$ cat src/rtl/bob_pkg.sv
// Shared BOB ring parameters and pointer type.
// Used by the pointer controller, the BOB RAM and the branch unit so that all
// three agree on ring depth and pointer width.
package bob_pkg;

  localparam int BOB_DEPTH     = 63;
  localparam int BOB_ADDR_W    = 6;
  localparam int BOB_CNT_W     = BOB_ADDR_W + 1;
  localparam int BOB_ALLOC_MAX = 2;
  localparam int BOB_RET_MAX   = 2;

  typedef logic [BOB_ADDR_W-1:0] bob_ptr_t;

endpackage

$ cat src/rtl/bob_ptr_add.sv
// Modular pointer adder for a ring of arbitrary (non power-of-two) depth.
// Ports:
//   ptr  in  ADDR_W  current pointer, always < DEPTH
//   inc  in  INC_W   increment, small (at most one wrap possible)
//   sum  out ADDR_W  (ptr + inc) mod DEPTH
module bob_ptr_add #(
  parameter int DEPTH  = 63,
  parameter int ADDR_W = 6,
  parameter int INC_W  = 2
) (
  input  logic [ADDR_W-1:0] ptr,
  input  logic [INC_W-1:0]  inc,
  output logic [ADDR_W-1:0] sum
);

  localparam logic [ADDR_W:0] DEPTH_X = (ADDR_W+1)'(DEPTH);

  logic [ADDR_W:0] raw;

  // One extra bit holds the carry; a single conditional subtract is enough
  // because ptr < DEPTH and inc <= DEPTH.
  assign raw = {1'b0, ptr} + (ADDR_W+1)'(inc);
  assign sum = (raw >= DEPTH_X) ? ADDR_W'(raw - DEPTH_X) : raw[ADDR_W-1:0];

endmodule

$ cat src/rtl/bob_ptr_ctl.sv
// Pointer / occupancy controller for the branch-order buffer ring.
// Tracks the allocation pointer, the retire pointer and the live-entry count,
// and handles exception flush and mispredict rollback.
// Ports:
//   clk          in   clock
//   rst          in   asynchronous reset, active low
//   flush        in   discard all live entries
//   rb_en        in   rollback request; entries younger than rb_addr are dropped
//   rb_addr      in   mispredicted branch entry (kept)
//   alloc_cnt    in   entries requested this cycle
//   stall        in   external allocation stall
//   alloc_addr   out  first entry of the current allocation
//   doStall      out  fewer than ALLOC_MAX free entries (registered count only)
//   retire_cnt   in   retires requested
//   retire_take  out  retires granted this cycle (combinational)
//   hasRetire    out  at least one live entry
//   retire_addr  out  retire pointer for the next cycle, feeds RAM read address
//   used         out  live entry count
//   free         out  DEPTH - used
module bob_ptr_ctl
  import bob_pkg::*;
#(
  parameter int  DEPTH     = BOB_DEPTH,
  parameter int  ADDR_W    = BOB_ADDR_W,
  parameter int  CNT_W     = ADDR_W + 1,
  parameter int  ALLOC_MAX = BOB_ALLOC_MAX,
  parameter int  RET_MAX   = BOB_RET_MAX,
  localparam int AC_W      = $clog2(ALLOC_MAX + 1),
  localparam int RC_W      = $clog2(RET_MAX + 1)
) (
  input  logic              clk,
  input  logic              rst,
  input  logic              flush,
  input  logic              rb_en,
  input  logic [ADDR_W-1:0] rb_addr,
  input  logic [AC_W-1:0]   alloc_cnt,
  input  logic              stall,
  output logic [ADDR_W-1:0] alloc_addr,
  output logic              doStall,
  input  logic [RC_W-1:0]   retire_cnt,
  output logic [RC_W-1:0]   retire_take,
  output logic              hasRetire,
  output logic [ADDR_W-1:0] retire_addr,
  output logic [CNT_W-1:0]  used,
  output logic [CNT_W-1:0]  free
);

  localparam logic [CNT_W-1:0] DEPTH_C = CNT_W'(DEPTH);

  logic [ADDR_W-1:0] ret_ptr_q, ret_ptr_d;
  logic [ADDR_W-1:0] alloc_ptr_q, alloc_ptr_d;
  logic [CNT_W-1:0]  used_q, used_d;

  logic [CNT_W-1:0]  free_w;
  logic              do_stall;
  logic              alloc_ok;
  logic [AC_W-1:0]   alloc_inc;
  logic [RC_W-1:0]   take;
  logic [ADDR_W-1:0] alloc_adv;
  logic [ADDR_W-1:0] ret_adv;
  logic [ADDR_W-1:0] rb_next;
  logic [CNT_W-1:0]  rb_dist;

  // Stall is a function of the registered count only, so the same-cycle
  // retire never feeds back into the allocation handshake.
  assign free_w   = DEPTH_C - used_q;
  assign do_stall = free_w < CNT_W'(ALLOC_MAX);

  assign alloc_ok  = (alloc_cnt != '0) && !stall && !do_stall && !flush && !rb_en;
  assign alloc_inc = alloc_ok ? alloc_cnt : '0;

  always_comb begin
    take = '0;
    if (!flush && !rb_en) begin
      if (CNT_W'(retire_cnt) <= used_q) take = retire_cnt;
      else                               take = RC_W'(used_q);
    end
  end

  bob_ptr_add #(.DEPTH(DEPTH), .ADDR_W(ADDR_W), .INC_W(AC_W)) u_alloc_add (
    .ptr (alloc_ptr_q),
    .inc (alloc_inc),
    .sum (alloc_adv)
  );

  bob_ptr_add #(.DEPTH(DEPTH), .ADDR_W(ADDR_W), .INC_W(RC_W)) u_ret_add (
    .ptr (ret_ptr_q),
    .inc (take),
    .sum (ret_adv)
  );

  bob_ptr_add #(.DEPTH(DEPTH), .ADDR_W(ADDR_W), .INC_W(1)) u_rb_add (
    .ptr (rb_addr),
    .inc (1'b1),
    .sum (rb_next)
  );

  // Distance from the oldest live entry to the rollback target, mod DEPTH.
  always_comb begin
    if (rb_addr >= ret_ptr_q) rb_dist = CNT_W'(rb_addr) - CNT_W'(ret_ptr_q);
    else                      rb_dist = DEPTH_C - CNT_W'(ret_ptr_q) + CNT_W'(rb_addr);
  end

  always_comb begin
    ret_ptr_d   = ret_ptr_q;
    alloc_ptr_d = alloc_ptr_q;
    used_d      = used_q;
    if (flush) begin
      ret_ptr_d = alloc_ptr_q;
      used_d    = '0;
    end else if (rb_en) begin
      alloc_ptr_d = rb_next;
      used_d      = rb_dist + CNT_W'(1);
    end else begin
      alloc_ptr_d = alloc_adv;
      ret_ptr_d   = ret_adv;
      used_d      = used_q + CNT_W'(alloc_inc) - CNT_W'(take);
    end
  end

  always_ff @(posedge clk or negedge rst) begin
    if (!rst) begin
      ret_ptr_q   <= '0;
      alloc_ptr_q <= '0;
      used_q      <= '0;
    end else begin
      ret_ptr_q   <= ret_ptr_d;
      alloc_ptr_q <= alloc_ptr_d;
      used_q      <= used_d;
    end
  end

  // Lookahead read address: the RAM registers this on the same edge that
  // updates ret_ptr, so read data lines up with the new retire pointer.
  always_comb begin
    if (!rst)       retire_addr = '0;
    else if (flush) retire_addr = alloc_ptr_q;
    else if (rb_en) retire_addr = ret_ptr_q;
    else            retire_addr = ret_adv;
  end

  assign alloc_addr  = alloc_ptr_q;
  assign retire_take = take;
  assign hasRetire   = (used_q != '0);
  assign used        = used_q;
  assign free        = free_w;
  assign doStall     = do_stall;

endmodule

$ cat config.mk
export PLATFORM = ihp-sg13g2
export DESIGN_NAME = bob_ptr_ctl
export DESIGN_NICKNAME = d
export VERILOG_FILES = /design/src/rtl/bob_pkg.sv /design/src/rtl/bob_ptr_add.sv /design/src/rtl/bob_ptr_ctl.sv
export SDC_FILE = /design/constraint.sdc
export NUM_CORES = 1
export LEC_CHECK = 0
export BUFFER_PORTS_ARGS = -buffer_cell sg13g2_buf_1
export CAP_MARGIN = 20
export CORE_MARGIN = 25
export CORE_UTILIZATION = 25
export CTS_CLUSTER_SIZE = 8
export DETAILED_ROUTE_END_ITERATION = 7
export PLACE_DENSITY_LB_ADDON = 0.2
export SLEW_MARGIN = 10
export SYNTH_ARGS = -nofsm -noshare
export SYNTH_HDL_FRONTEND = slang
export SYNTH_SLANG_ARGS = --single-unit
$ cat constraint.sdc
create_clock -name clk -period 2.8 [get_ports clk]
set_input_delay 0.42 -clock clk [delete_from_list [all_inputs] [get_ports clk]]
set_output_delay 0.42 -clock clk [all_outputs]
set_load 0.01 [all_outputs]
After elaboration in Yosys (flattened, before gate mapping)
Index checks and enable logic that the tools add are counted.

storage, ports and cells
  bits in registers = 19
  input bits = 15
  output and inout bits = 30
  word-level logic and storage cells = 46

cells by class
  $add $sub $neg = 13
  $lt $le $gt $ge = 6
  multiplexer cells = 13
  reduce and logical (&&, ||, !) cells = 11

operators with widths
  cell                   number
  $mux W6                7
  $ge A7 B6 Y1 const B   3
  $mux W7                3
  $sub A6 B6 Y6 const B  3
  $add A6 B2 Y7          2
  $add A6 B1 Y7 const B  1
  $add A7 B1 Y7 const B  1
  $add A7 B2 Y7          1
  $add A7 B6 Y7          1
  $le A2 B7 Y1           1
  $lt A7 B2 Y1 const B   1
  $reduce_bool A7 Y1     1
  $sub A6 B6 Y7          1
  $sub A6 B6 Y7 const A  1
  $sub A6 B7 Y7 const A  1
  $sub A7 B2 Y7          1
  $ge A6 B6 Y1           1
  $mux W2                3
  $logic_and A1 B1 Y1    5
  $logic_not A1 Y1       4
  $reduce_bool A2 Y1     1

Longest topological paths before layout
Gate-level depths: netlist (run 1).

  depth after elaboration = 11
  depth in mapped cells = 15
  depth with buffers taken out = 10

By module
Synthesis (run 1) repeated with hierarchy kept, for this count alone.

unflattened totals
  cells, all modules = 350
  area total of the unflattened synthesis = 4494.0 µm²

modules (own cells, without submodules)
  module                          times used  cells each  area each (µm²)  seq. area each (µm²)
  bob_ptr_ctl                     1           213         2975.5           930.8
  bob_ptr_add at u_alloc_add ...  2           49          549.7            0.0
  bob_ptr_add at u_rb_add         1           39          419.1            0.0

Worst setup path after synthesis (run 1)
Ideal clock, no wire load.

  kind = input to output
  start = in rb_en
  end = out retire_addr[5]
  data arrival time = 1724 ps
  data required time = 2380 ps
  slack = 656 ps
  cell stages on the path = 11
  path buffers = 2
  cells stage by stage = buf_4 -> nor2_1 -> and2_1 -> nor2b_1 -> buf_1 -> o21ai_1 -> a21oi_1 -> mux2_1 -> a22oi_1 -> o21ai_1 -> and2_1

on the way
  longest elaborated chain between the ends = 9
  elaborated cells on any way between the ends = 10
  those cells by class = 2 x add/sub; 1 x order compare; 5 x mux; 2 x reduce/logical

RTL lines
  what                                                  line                text
  start: declaration                                    bob_ptr_ctl.sv:34   input logic rb_en,
  $logic_not A1 Y1 (*)                                  bob_ptr_ctl.sv:74   if (!flush && !rb_en) begin
  $logic_and A1 B1 Y1 (*)                               bob_ptr_ctl.sv:74
  $mux W2 (*)                                           bob_ptr_ctl.sv:74
  net retire_take[1]                                    bob_ptr_ctl.sv:41   output logic [RC_W-1:0] retire_take,
  $add A6 B2 Y7 (*)                                     bob_ptr_add.sv:22   assign raw = {1'b0, ptr} + (ADDR_W+1)'(inc);
  $sub A6 B6 Y6 / $ge A7 B6 Y1 (equally long branches)  bob_ptr_add.sv:23   assign sum = (raw >= DEPTH_X) ? ADDR_W'(raw - DEPTH_X) : raw[ADDR_W-1:0];
  $mux W6 (*)                                           bob_ptr_add.sv:23
  $mux W6 (*) (2 in a row)                              -
  net ret_ptr_d[5]                                      bob_ptr_ctl.sv:50   logic [ADDR_W-1:0] ret_ptr_q, ret_ptr_d;
  $mux W6 (*)                                           bob_ptr_ctl.sv:136  if (!rst) retire_addr = '0;
  end: declaration                                      bob_ptr_ctl.sv:43   output logic [ADDR_W-1:0] retire_addr,

The timed path passes the listed nets; every way through them passes the cells marked *.

Worst setup path in the final report (run 1)
  start = in rb_en
  end = out retire_addr[5]

on the way
  longest elaborated chain between the ends = 9
  elaborated cells on any way between the ends = 10
  those cells by class = 2 x add/sub; 1 x order compare; 5 x mux; 2 x reduce/logical

RTL lines
  what                                                  line
  $logic_not A1 Y1                                      bob_ptr_ctl.sv:74
  $logic_and A1 B1 Y1                                   bob_ptr_ctl.sv:74
  $mux W2                                               bob_ptr_ctl.sv:74
  $add A6 B2 Y7                                         bob_ptr_add.sv:22
  $sub A6 B6 Y6 / $ge A7 B6 Y1 (equally long branches)  bob_ptr_add.sv:23
  $mux W6                                               bob_ptr_add.sv:23
  $mux W6 (*) (2 in a row)                              -
  net ret_ptr_d[5]                                      bob_ptr_ctl.sv:50
  $mux W6 (*)                                           bob_ptr_ctl.sv:136

Marked as above.

==> results of run 1 <==
[power breakdown]
part | switching, mW | internal, mW
Combinational | 0.430 | 0.303
Sequential | 0.0723 | 0.455
Clock | 0.0775 | 0.133
[cell type report]
type | instances | area (um2)
clock buffer | 5 | 118
clock inverter | 1 | 5.44
fill | 1457 | 14700
inverter | 25 | 138
multi-input combinational | 332 | 3410
sequential | 19 | 931
timing repair buffer | 73 | 530
[sequential cells by signal, indices dropped and copies added, names as in the netlist]
signal and count:
used 7, alloc_addr 6, ret_ptr_q 6
[critical path: stages]
cell,delay (ns)
buf_1,0.10
nor2_1,0.22
and2_1,0.17
nor2b_1,0.37
o21ai_1,0.19
a21oi_1,0.16
mux2_1,0.19
a22oi_1,0.07
o21ai_1,0.09
and2_1,0.09
buf_1,0.08
[path summary, 6_finish.rpt]
check	from	to	cells after the start	slack, ns
min in group asynchronous	rst	alloc_addr[5]$_DFFE_PN0N_	1	0.56
setup / recovery	rb_en	retire_addr[5]	11	0.22
hold reg to reg	alloc_addr[2]$_DFFE_PN0N_	alloc_addr[2]$_DFFE_PN0N_	2	0.34
max in group asynchronous	rst	used[5]$_DFF_PN0_	3	1.75
hold / removal	alloc_addr[2]$_DFFE_PN0N_	alloc_addr[2]$_DFFE_PN0N_	2	0.34
setup reg to reg	ret_ptr_q[1]$_DFF_PN0_	used[4]$_DFF_PN0_	10	0.49
[placed cells by master (no fill, tap or decap), types with 2 or more instances in the layout]
| cell type | Yosys | routed |
|---|---|---|
| nand4_1 | 7 | 7 |
| a22oi_1 | 14 | 14 |
| mux2_1 | 11 | 11 |
| nor3_1 | 13 | 13 |
| nor3_2 | 3 | 3 |
| dfrbpq_1 | 19 | 19 |
| inv_1 | 24 | 25 |
| or2_1 | 6 | 6 |
| nand3_1 | 25 | 25 |
| a21o_1 | 8 | 8 |
| and2_1 | 16 | 16 |
| nand2b_1 | 11 | 11 |
| o21ai_1 | 33 | 33 |
| or3_1 | 8 | 8 |
| a221oi_1 | 8 | 8 |
| nor2b_1 | 12 | 12 |
| buf_8 | 4 | 5 |
| and4_1 | 2 | 2 |
| nor4_1 | 11 | 11 |
| buf_1 | 16 | 73 |
| a21oi_1 | 30 | 30 |
| xnor2_1 | 25 | 25 |
| and3_1 | 2 | 2 |
| nor2_1 | 32 | 32 |
| nand2_1 | 37 | 37 |
| xor2_1 | 5 | 5 |
| nand3b_1 | 5 | 5 |
[per-layer routing]
| metal | global-route usage, % | wire (um) | vias to the layer above |
|---|---|---|---|
| Metal1 | - | - | 1526 |
| Metal2 | 10.7 | 6330 | 1395 |
| Metal3 | 7.98 | 6140 | 40 |
| Metal4 | 0 | 234 | 0 |
| Metal5 | 0 | 0 | - |
[cells by family (layout without fill, tap and decap cells)]
group / after synthesis / in the layout
xor+xnor: 30 / 30
simple gates: 197 / 197
buf+inv: 63 / 104
flops: 19 / 19
mux: 11 / 11
compound gates: 94 / 94
==> impl_results.md, run 1 <==
* Status: finished clean
* Largest family of logic cells by synthesized area: simple AND/OR/NAND/NOR gates
* Main synth FF type: dfrbpq_1
* Crit Path Class: in2out
* Global-route wire length before repair at 19.7 mm
* Fin nets at about 470
* Setup TNS Final at 0 ns
* Grt ovf at 0
* H-Tree Depth at 2
* Max-fanout violation count at 0
* Sequential area share after synthesis at ~18%
* Final instance area at a little over 5000 um2
* CTS tree: done
* Post-synth cell types at 39
* Endpoints failing setup at 0
* DR WL/cell at 27.9 um
* Hold WC Path Type: reg2reg
* Leakage at roughly 920 nW
* Remaining DRCs at 0
* Synth Net Count at between 400 and 500
* Power Dens Cells at between 200 and 300 nW/um2
* Cell accounting for the most synthesized area: dfrbpq_1
* CP Max Fanout at 7
* Final GP Congestion at roughly 0.50
* Compound-Gate Fraction of Synth Area at a little under a fifth
* IO Port Bufs at 44
* Die ar. at ~37000 um2
* Final worst-path cycle share at between 90 and 100%
* Max_cap viols at 0
* Ant diodes at 0
* Tapcells inserted at 0
* Count leader, synth: nand2_1
* Avg Inst Size Synth at roughly 12 um2
* Slew @ Worst Pin at 0.415 ns
* Startpoint Class: input port
* Crit. End Element: output pin
* Ports at 45
* Antenna violations before repair at 0
* Worst hold margin at around 0.34 ns
* Synth Cell Area at 5060 um2
* Chip Width at 192 um
* Clock Latency Late Sink at ~0.14 ns
* Detail Placement HPWL at 10.6 mm
* Ys Warns at 1
* Simple-gate share of the synthesized area at a little over a third
* Cell area after placement at approximately 5000 um2
* All-Layer GR Usage at between 4 and 5%
* Drt pass-1 iters at 4
* CTS Hold Bufs at 0
* Slew margin rel. at 83.5%
* Req. time, crit path at 2.38 ns
* Worst Skew at 0.00226 ns
* XOR/XNOR share of the synthesized area at approximately 8.6%
* Antenna viol nets, final at 0
* Core area at between 15000 and 20000 um2
* Final Core Density at between 20% and 30%
* DRT iter0 DRCs at 89
* Tmin final at 2.58 ns
* Clock sinks at 19
* Postcts setup bufs at 0
* Leading post-synthesis cells by cell area: dfrbpq_1, xnor2_1, o21ai_1
* Vias at around 3000
* #FFs+latches synth at 19
* Maximum vdd drop at 0.00195 V
* Drt via density at 6.51
* RSZ-0062 raised after global routing: false
* Vias in the first global route at 3025
* Routed wire length at ~13 mm
* Clk buf depth at 2
* Dpl cells at approximately 450
* Gate Count Post-Synth at 414
* Rows at 37
* Tot Pwr at between 1 and 1.5 mW
* Die Y-Extent at slightly below 200 um
* Initial Utilization at 25.5%
* Top-area cell type share of the netlist area at between 10% and 20%
* Root Driver: buf_8
* Largest net degree at the start of global routing at 9
* Final std cells w/o fill at 455
* Max Fclk at roughly 0.39 GHz
* Pre-CTS WS at approximately 0.22 ns
* Share of layout cells above drive strength 1 at around 3.5%
* Mux cell area share after synthesis at 3.95%
* Final Hold Fails at 0
* Post-route setup slack at between 0.2 and 0.25 ns
* Final max-slew violation count at 0
* Crit path DAT at around 2.2 ns
* Post-cts repair resize count at 0
* Area growth from synthesis to layout at 1.40%
* CTS clock-pin slew for the worst setup and hold paths at 0.03 ns
* TritonCTS buffer count at 5
* Synth cell count leaders: nand2_1, o21ai_1, nor2_1
(Power assumes the default switching activity.)
==> run 2: changes to the inputs <==
--- a/config.mk
+++ b/config.mk
@@ -7,7 +7,6 @@
 export LEC_CHECK = 0
 export BUFFER_PORTS_ARGS = -buffer_cell sg13g2_buf_1
 export CAP_MARGIN = 20
-export CORE_MARGIN = 25
 export CORE_UTILIZATION = 25
 export CTS_CLUSTER_SIZE = 8
 export DETAILED_ROUTE_END_ITERATION = 7
==> run 2 against run 1 <==
Effect of this change: routed wire length down 4.0%; final cell count up 0.22%; worst setup slack better by 0.12 ns; sequential cell count unchanged; hold slack worse by 0.0014 ns; total power down 0.15%; sequential share of layout area down 0.064 points; via count up 0.91%; first-iteration DRC count up 24%; clock skew up 0.00072 ns; clock power about the same; non-clock buffer count up 1; largest power group unchanged.
==> impl_results.md, run 2 (synthesis gave the netlist of run 1 again) <==
* All-Layer GR Usage at approximately 5.2%
* Slew @ Worst Pin at just over 0.4 ns
* Startpoint Class: input port
* Largest net degree at the start of global routing at 9
* Leakage at 924 nW
* TritonCTS buffer count at 5
* RSZ-0062 raised after global routing: false
* Routed wire length at roughly 12 mm
* H-Tree Depth at 2
* Rows at 37
* Register Area at 931 um2
* Ant diodes at 0
* Global-route wire length before repair at 19.0 mm
* Worst Skew at 0.00297 ns
* Crit. End Element: output pin
* Tot Pwr at 1.47 mW
* Root Driver: buf_8
* Multi-input gate area at roughly 3400 um2
* Final GP Congestion at around 0.47
* CP Max Fanout at 7
* DRT iter0 DRCs at 110
* Endpoints failing setup at 0
* Detail Placement HPWL at slightly above 10 mm
* Most frequent cells in the layout: buf_1, nand2_1, o21ai_1, nor2_1, a21oi_1
* Drt pass-1 iters at 4
* Max-fanout violation count at 0
* Area growth from synthesis to layout at 1.76%
* Slew margin rel. at between 80% and 90%
* DR WL/cell at between 20 and 30 um
* Clk buf depth at 2
* Maximum vdd drop at about 0.0025 V
* CTS Hold Bufs at 0
* Final instance area at roughly 5100 um2
* Remaining DRCs at 0
* Chip Width at 177 um
* Antenna violations before repair at 0
* Fin nets at ~470
* Pint at about 900 uW
* Crit path DAT at 2.04 ns
* IO Port Bufs at 44
* Share of layout cells above drive strength 1 at 3.95%
* Die ar. at 31400 um2
* Crit Path Class: in2out
* Drt via density at ~6.6
* Gate power share at about half
* Final max-slew violation count at 0
* CTS clock-pin slew for the worst setup and hold paths at ~0.030 ns
* Vias at between 2000 and 3000
* Max Fclk at ~0.4 GHz
* Tmin final at between 2 and 2.5 ns
* Final Core Density at roughly a quarter
* Req. time, crit path at 2.38 ns
* Fillers at approximately 1400
* Sequential Power Share at roughly 36%
* Die Y-Extent at around 180 um
* Final worst-path cycle share at 87.9%
* Setup TNS Final at 0 ns
* Most common cell after layout, fill and taps aside: buf_1
* Core area at 19800 um2
* Vias in the first global route at ~3000
* Power Dens Cells at 285 nW/um2
* Initial Utilization at 25.5%
* Status: finished clean
* Ports at 45
* Grt ovf at 0
* Clock sinks at 19
* Clock network power share at about 14%
* Antenna viol nets, final at 0
* Hold WC Path Type: reg2reg
* Cell area after placement at roughly 5000 um2
* Sw Share at around two fifths
* Tapcells inserted at 0
* Sw power at about 580 uW
* Max_cap viols at 0
* Clock Latency Late Sink at approximately 0.14 ns
* Final Hold Fails at 0
* Number of flip-flops in the largest register at 7
* CTS tree: done
[run 2: path summary, 6_finish.rpt]
path / start / end / slack [ns] / cells past startpoint
worst max-delay path: rb_en / retire_addr[5] / 0.34 / 12
worst min-delay path: alloc_addr[2]$_DFFE_PN0N_ / alloc_addr[2]$_DFFE_PN0N_ / 0.34 / 2
worst max register to register: ret_ptr_q[0]$_DFF_PN0_ / used[4]$_DFF_PN0_ / 0.55 / 10
worst min register to register: alloc_addr[2]$_DFFE_PN0N_ / alloc_addr[2]$_DFFE_PN0N_ / 0.34 / 2
max in group asynchronous: rst / used[4]$_DFF_PN0_ / 1.74 / 3
min in group asynchronous: rst / ret_ptr_q[3]$_DFF_PN0_ / 0.50 / 1
[run 2: area by class of cell]
type	instances	area share [%]
Timing Repair Buffer	74	10.6
Multi-Input combinational cell	332	66.3
Sequential cell	19	18.1
Clock inverter	1	0.106
Inverter	25	2.68
Clock buffer	5	2.29
[run 2: critical path: stages]
cell	delay [ns]
buf_1	0.06
nor2_1	0.25
nand2_1	0.10
a21o_1	0.17
a21oi_1	0.19
o21ai_1	0.13
a21oi_1	0.15
mux2_1	0.19
a22oi_1	0.08
o21ai_1	0.11
and2_1	0.11
buf_1	0.08
[run 2: repair_timing]
action                     CTS  global route
gates resized for setup      0             1
setup buffers                0             3
setup endpoints to repair    0             3
[run 2: stage by stage]
| step | hold slack (ns) | setup slack [ns] | std cells |
|---|---|---|---|
| 6_report | 0.340 | 0.340 | 456 |
| 5_1_grt | 0.378 | 0.128 | 456 |
| 4_1_cts | 0.345 | 0.167 | 453 |
| 3_5_place_dp | 0.336 | 0.178 | 447 |
| 2_1_floorplan | 0.327 | 0.656 | 414 |
| 3_3_place_gp | 0.336 | 0.164 | 447 |
[run 2: per-layer routing]
layer / wire length, um / GRT usage [%] / up-vias
Metal1: - / - / 1528
Metal2: 5860 / 12.0 / 1396
Metal4: 268 / 0 / 2
Metal3: 6050 / 9.07 / 62
Metal5: 18 / 0 / -
[run 2: power groups by stage]
stage | Sequential [mW] | Combinational [mW] | Clock [mW]
after floorplan | 0.499 | 0.619 | 0
after detailed placement | 0.530 | 0.729 | 0
final | 0.525 | 0.731 | 0.212
after global placement | 0.530 | 0.731 | 0
after CTS | 0.527 | 0.735 | 0.216
after global routing | 0.537 | 0.818 | 0.232
==> run 3: changes to the inputs <==
--- a/config.mk
+++ b/config.mk
@@ -5,11 +5,10 @@
 export SDC_FILE = /design/constraint.sdc
 export NUM_CORES = 1
 export LEC_CHECK = 0
-export BUFFER_PORTS_ARGS = -buffer_cell sg13g2_buf_1
 export CAP_MARGIN = 20
 export CORE_UTILIZATION = 25
-export CTS_CLUSTER_SIZE = 8
 export DETAILED_ROUTE_END_ITERATION = 7
+export DONT_BUFFER_PORTS = 1
 export PLACE_DENSITY_LB_ADDON = 0.2
 export SLEW_MARGIN = 10
 export SYNTH_ARGS = -nofsm -noshare
==> constraint.sdc (replaced) <==
create_clock -name clk -period 2.8 [get_ports clk]
set_input_delay 0.28 -clock clk [delete_from_list [all_inputs] [get_ports clk]]
set_output_delay 0.28 -clock clk [all_outputs]
set_load 0.01 [all_outputs]
==> run 3 against run 2 <==
Effect of this change: clock-buffer cell count unchanged; highest routed layer is now Metal4; critical endpoint is now used[5]$_DFF_PN0_; combinational power is 12% lower; sequential cell count unchanged; utilization down 2.4 points; sequential power increased by 3%; cell area fell by 9.2%; largest cell class unchanged.
==> impl_results.md, run 3 (synthesis gave the netlist of run 1 again) <==
* Status: finished clean
* Core area at 19800 um2
* Post-cts repair resize count at 0
* Final Hold Fails at 0
* Metal4 WL post-DR at around 160 um
* Max-fanout violation count at 0
* CTS tree: done
* Antenna violations before repair at 0
* Post-route setup slack at 0.373 ns
* Die Y-Extent at between 150 and 200 um
* DR WL/cell at about 30 um
* Ports at 45
* Startpoint Class: flop
* Initial Utilization at 25.5%
* All-Layer GR Usage at between 5 and 6%
* Die ar. at approximately 31000 um2
* Largest net degree at the start of global routing at 30
* Remaining DRCs at 0
* Hold WC Path Type: in2reg
* Crit. End Element: flop
* Hold path depth at 1
* Tmin final at ~2.4 ns
* Slew @ Worst Pin at between 0.4 and 0.5 ns
* Crit Path Class: reg2reg
* Clk buf depth at 2
* Most frequent cells in the layout: nand2_1, o21ai_1, nor2_1, a21oi_1
* Multi-input gate area at 3410 um2
* Max_cap viols at 0
* Vias at roughly 2700
* Number of flip-flops in the largest register at 7
* Chip Width at between 150 and 200 um
* Crit path DAT at between 2 and 2.5 ns
* Final worst-path cycle share at roughly 87%
* Maximum vdd drop at 0.00660 V
* Worst Skew at ~0.0024 ns
* Ant diodes at 0
* Final max-slew violation count at 0
* Clock network power share at about 15%
* Root Driver: buf_8
* Routed wl Metal3 at between 5 and 6 mm
* Sequential Power Share at between 30% and 40%
* Sw Share at 38.8%
* Vias in the first global route at around 2700
* Cell area after placement at ~4500 um2
* Tapcells inserted at 0
* Dpl cells at ~390
* Grt ovf at 0
* Postcts setup bufs at 0
* IO Port Bufs at 0
* Cell depth of the worst flop-to-flop path at 11
* Leakage at around 950 nW
* Detail Placement HPWL at between 9 and 10 mm
* Fillers at between 1000 and 1500
* Power Dens Cells at between 200 and 300 nW/um2
* Antenna viol nets, final at 0
* Setup TNS Final at 0 ns
* H-Tree Depth at 2
* Final instance area at 4670 um2
* Endpoints failing setup at 0
* Metal2 WL at about 5.8 mm
* Req. time, crit path at around 2.8 ns
* Most common cell after layout, fill and taps aside: nand2_1
* CP Max Fanout at 7
* Final GP Congestion at between 0.4 and 0.5
* Slew margin rel. at between 80% and 90%
* Fin nets at 408
* Area growth from synthesis to layout at -7.64%
* RSZ-0062 raised after global routing: false
* Routed wire length at around 12 mm
* Rows at 37
* Clock sinks at 19
* TritonCTS buffer count at 5
* Gate power share at a little under half
* Drt via density at about 7
* Pint at between 800 and 900 uW
* CTS clock-pin slew for the worst setup and hold paths at around 0.030 ns
* Drt pass-1 iters at 4
* Final std cells w/o fill at 392
* Clock Latency Late Sink at around 0.14 ns
* DRT iter0 DRCs at between 150 and 200
* Pre-CTS WS at 0.307 ns
* Sw power at around 540 uW
* Max Fclk at slightly above 0.4 GHz
* Share of layout cells above drive strength 1 at under 10%
* Global-route wire length before repair at roughly 18 mm
* Register Area at 931 um2
* CTS Hold Bufs at 0
run 3: cell count changes in the layout (fill, tap and decap cells not counted):
cell	previous run	this run
nor2b_2	2	1
buf_1	73	10
nor2b_1	11	12
buf_4	1	0
run 3: metal layers:
metal / vias up / share of wire (%) / global-route usage, %
Metal1: 1400 / - / -
Metal2: 1293 / 49 / 11.3
Metal3: 44 / 50 / 8.92
Metal4: 0 / 1.3 / 0.0432
Metal5: - / 0 / 0
run 3: critical path, stage by stage (launching register included):
cell	delay (ns)
dfrbpq_1	0.18
nand2b_1	0.18
a221oi_1	0.41
nor3_2	0.16
o21ai_1	0.29
nand2_2	0.14
a221oi_1	0.41
buf_1	0.19
nor2b_1	0.11
a21oi_1	0.04
mux2_1	0.12
a21oi_1	0.07
run 3: worst paths after layout:
check,startpoint,to,slack (ns)
max in group asynchronous,rst,used[4]$_DFF_PN0_,2.54
max,ret_ptr_q[0]$_DFF_PN0_,used[5]$_DFF_PN0_,0.37
min,flush,used[5]$_DFF_PN0_,0.19
min in group asynchronous,rst,ret_ptr_q[0]$_DFF_PN0_,0.24
max reg2reg,ret_ptr_q[0]$_DFF_PN0_,used[5]$_DFF_PN0_,0.37
min reg2reg,alloc_addr[2]$_DFFE_PN0N_,alloc_addr[2]$_DFFE_PN0N_,0.37
run 3: final cells by class:
class | instances | share of cell area, %
clock buffer | 5 | 2.52
timing repair buffer | 10 | 1.55
inverter | 25 | 2.95
sequential | 19 | 19.9
multi-input combinational | 332 | 72.9
clock inverter | 1 | 0.117
run 3: power by group through the flow:
stage	Combinational (mW)	Clock [mW]	Sequential, mW
floorplan	0.619	0	0.499
global placement	0.645	0	0.549
detailed placement	0.640	0	0.548
CTS	0.646	0.216	0.545
global route	0.718	0.229	0.556
finish	0.643	0.213	0.541
run 3: metrics by stage:
step / utilization [%] / power (mW) / hold slack (ns)
5_1_grt: 23.6 / 1.50 / 0.194
2_1_floorplan: - / 1.12 / 0.327
3_3_place_gp: 23.0 / 1.19 / 0.356
4_1_cts: 23.6 / 1.41 / 0.195
6_report: 23.6 / 1.40 / 0.192
3_5_place_dp: 23.0 / 1.19 / 0.350
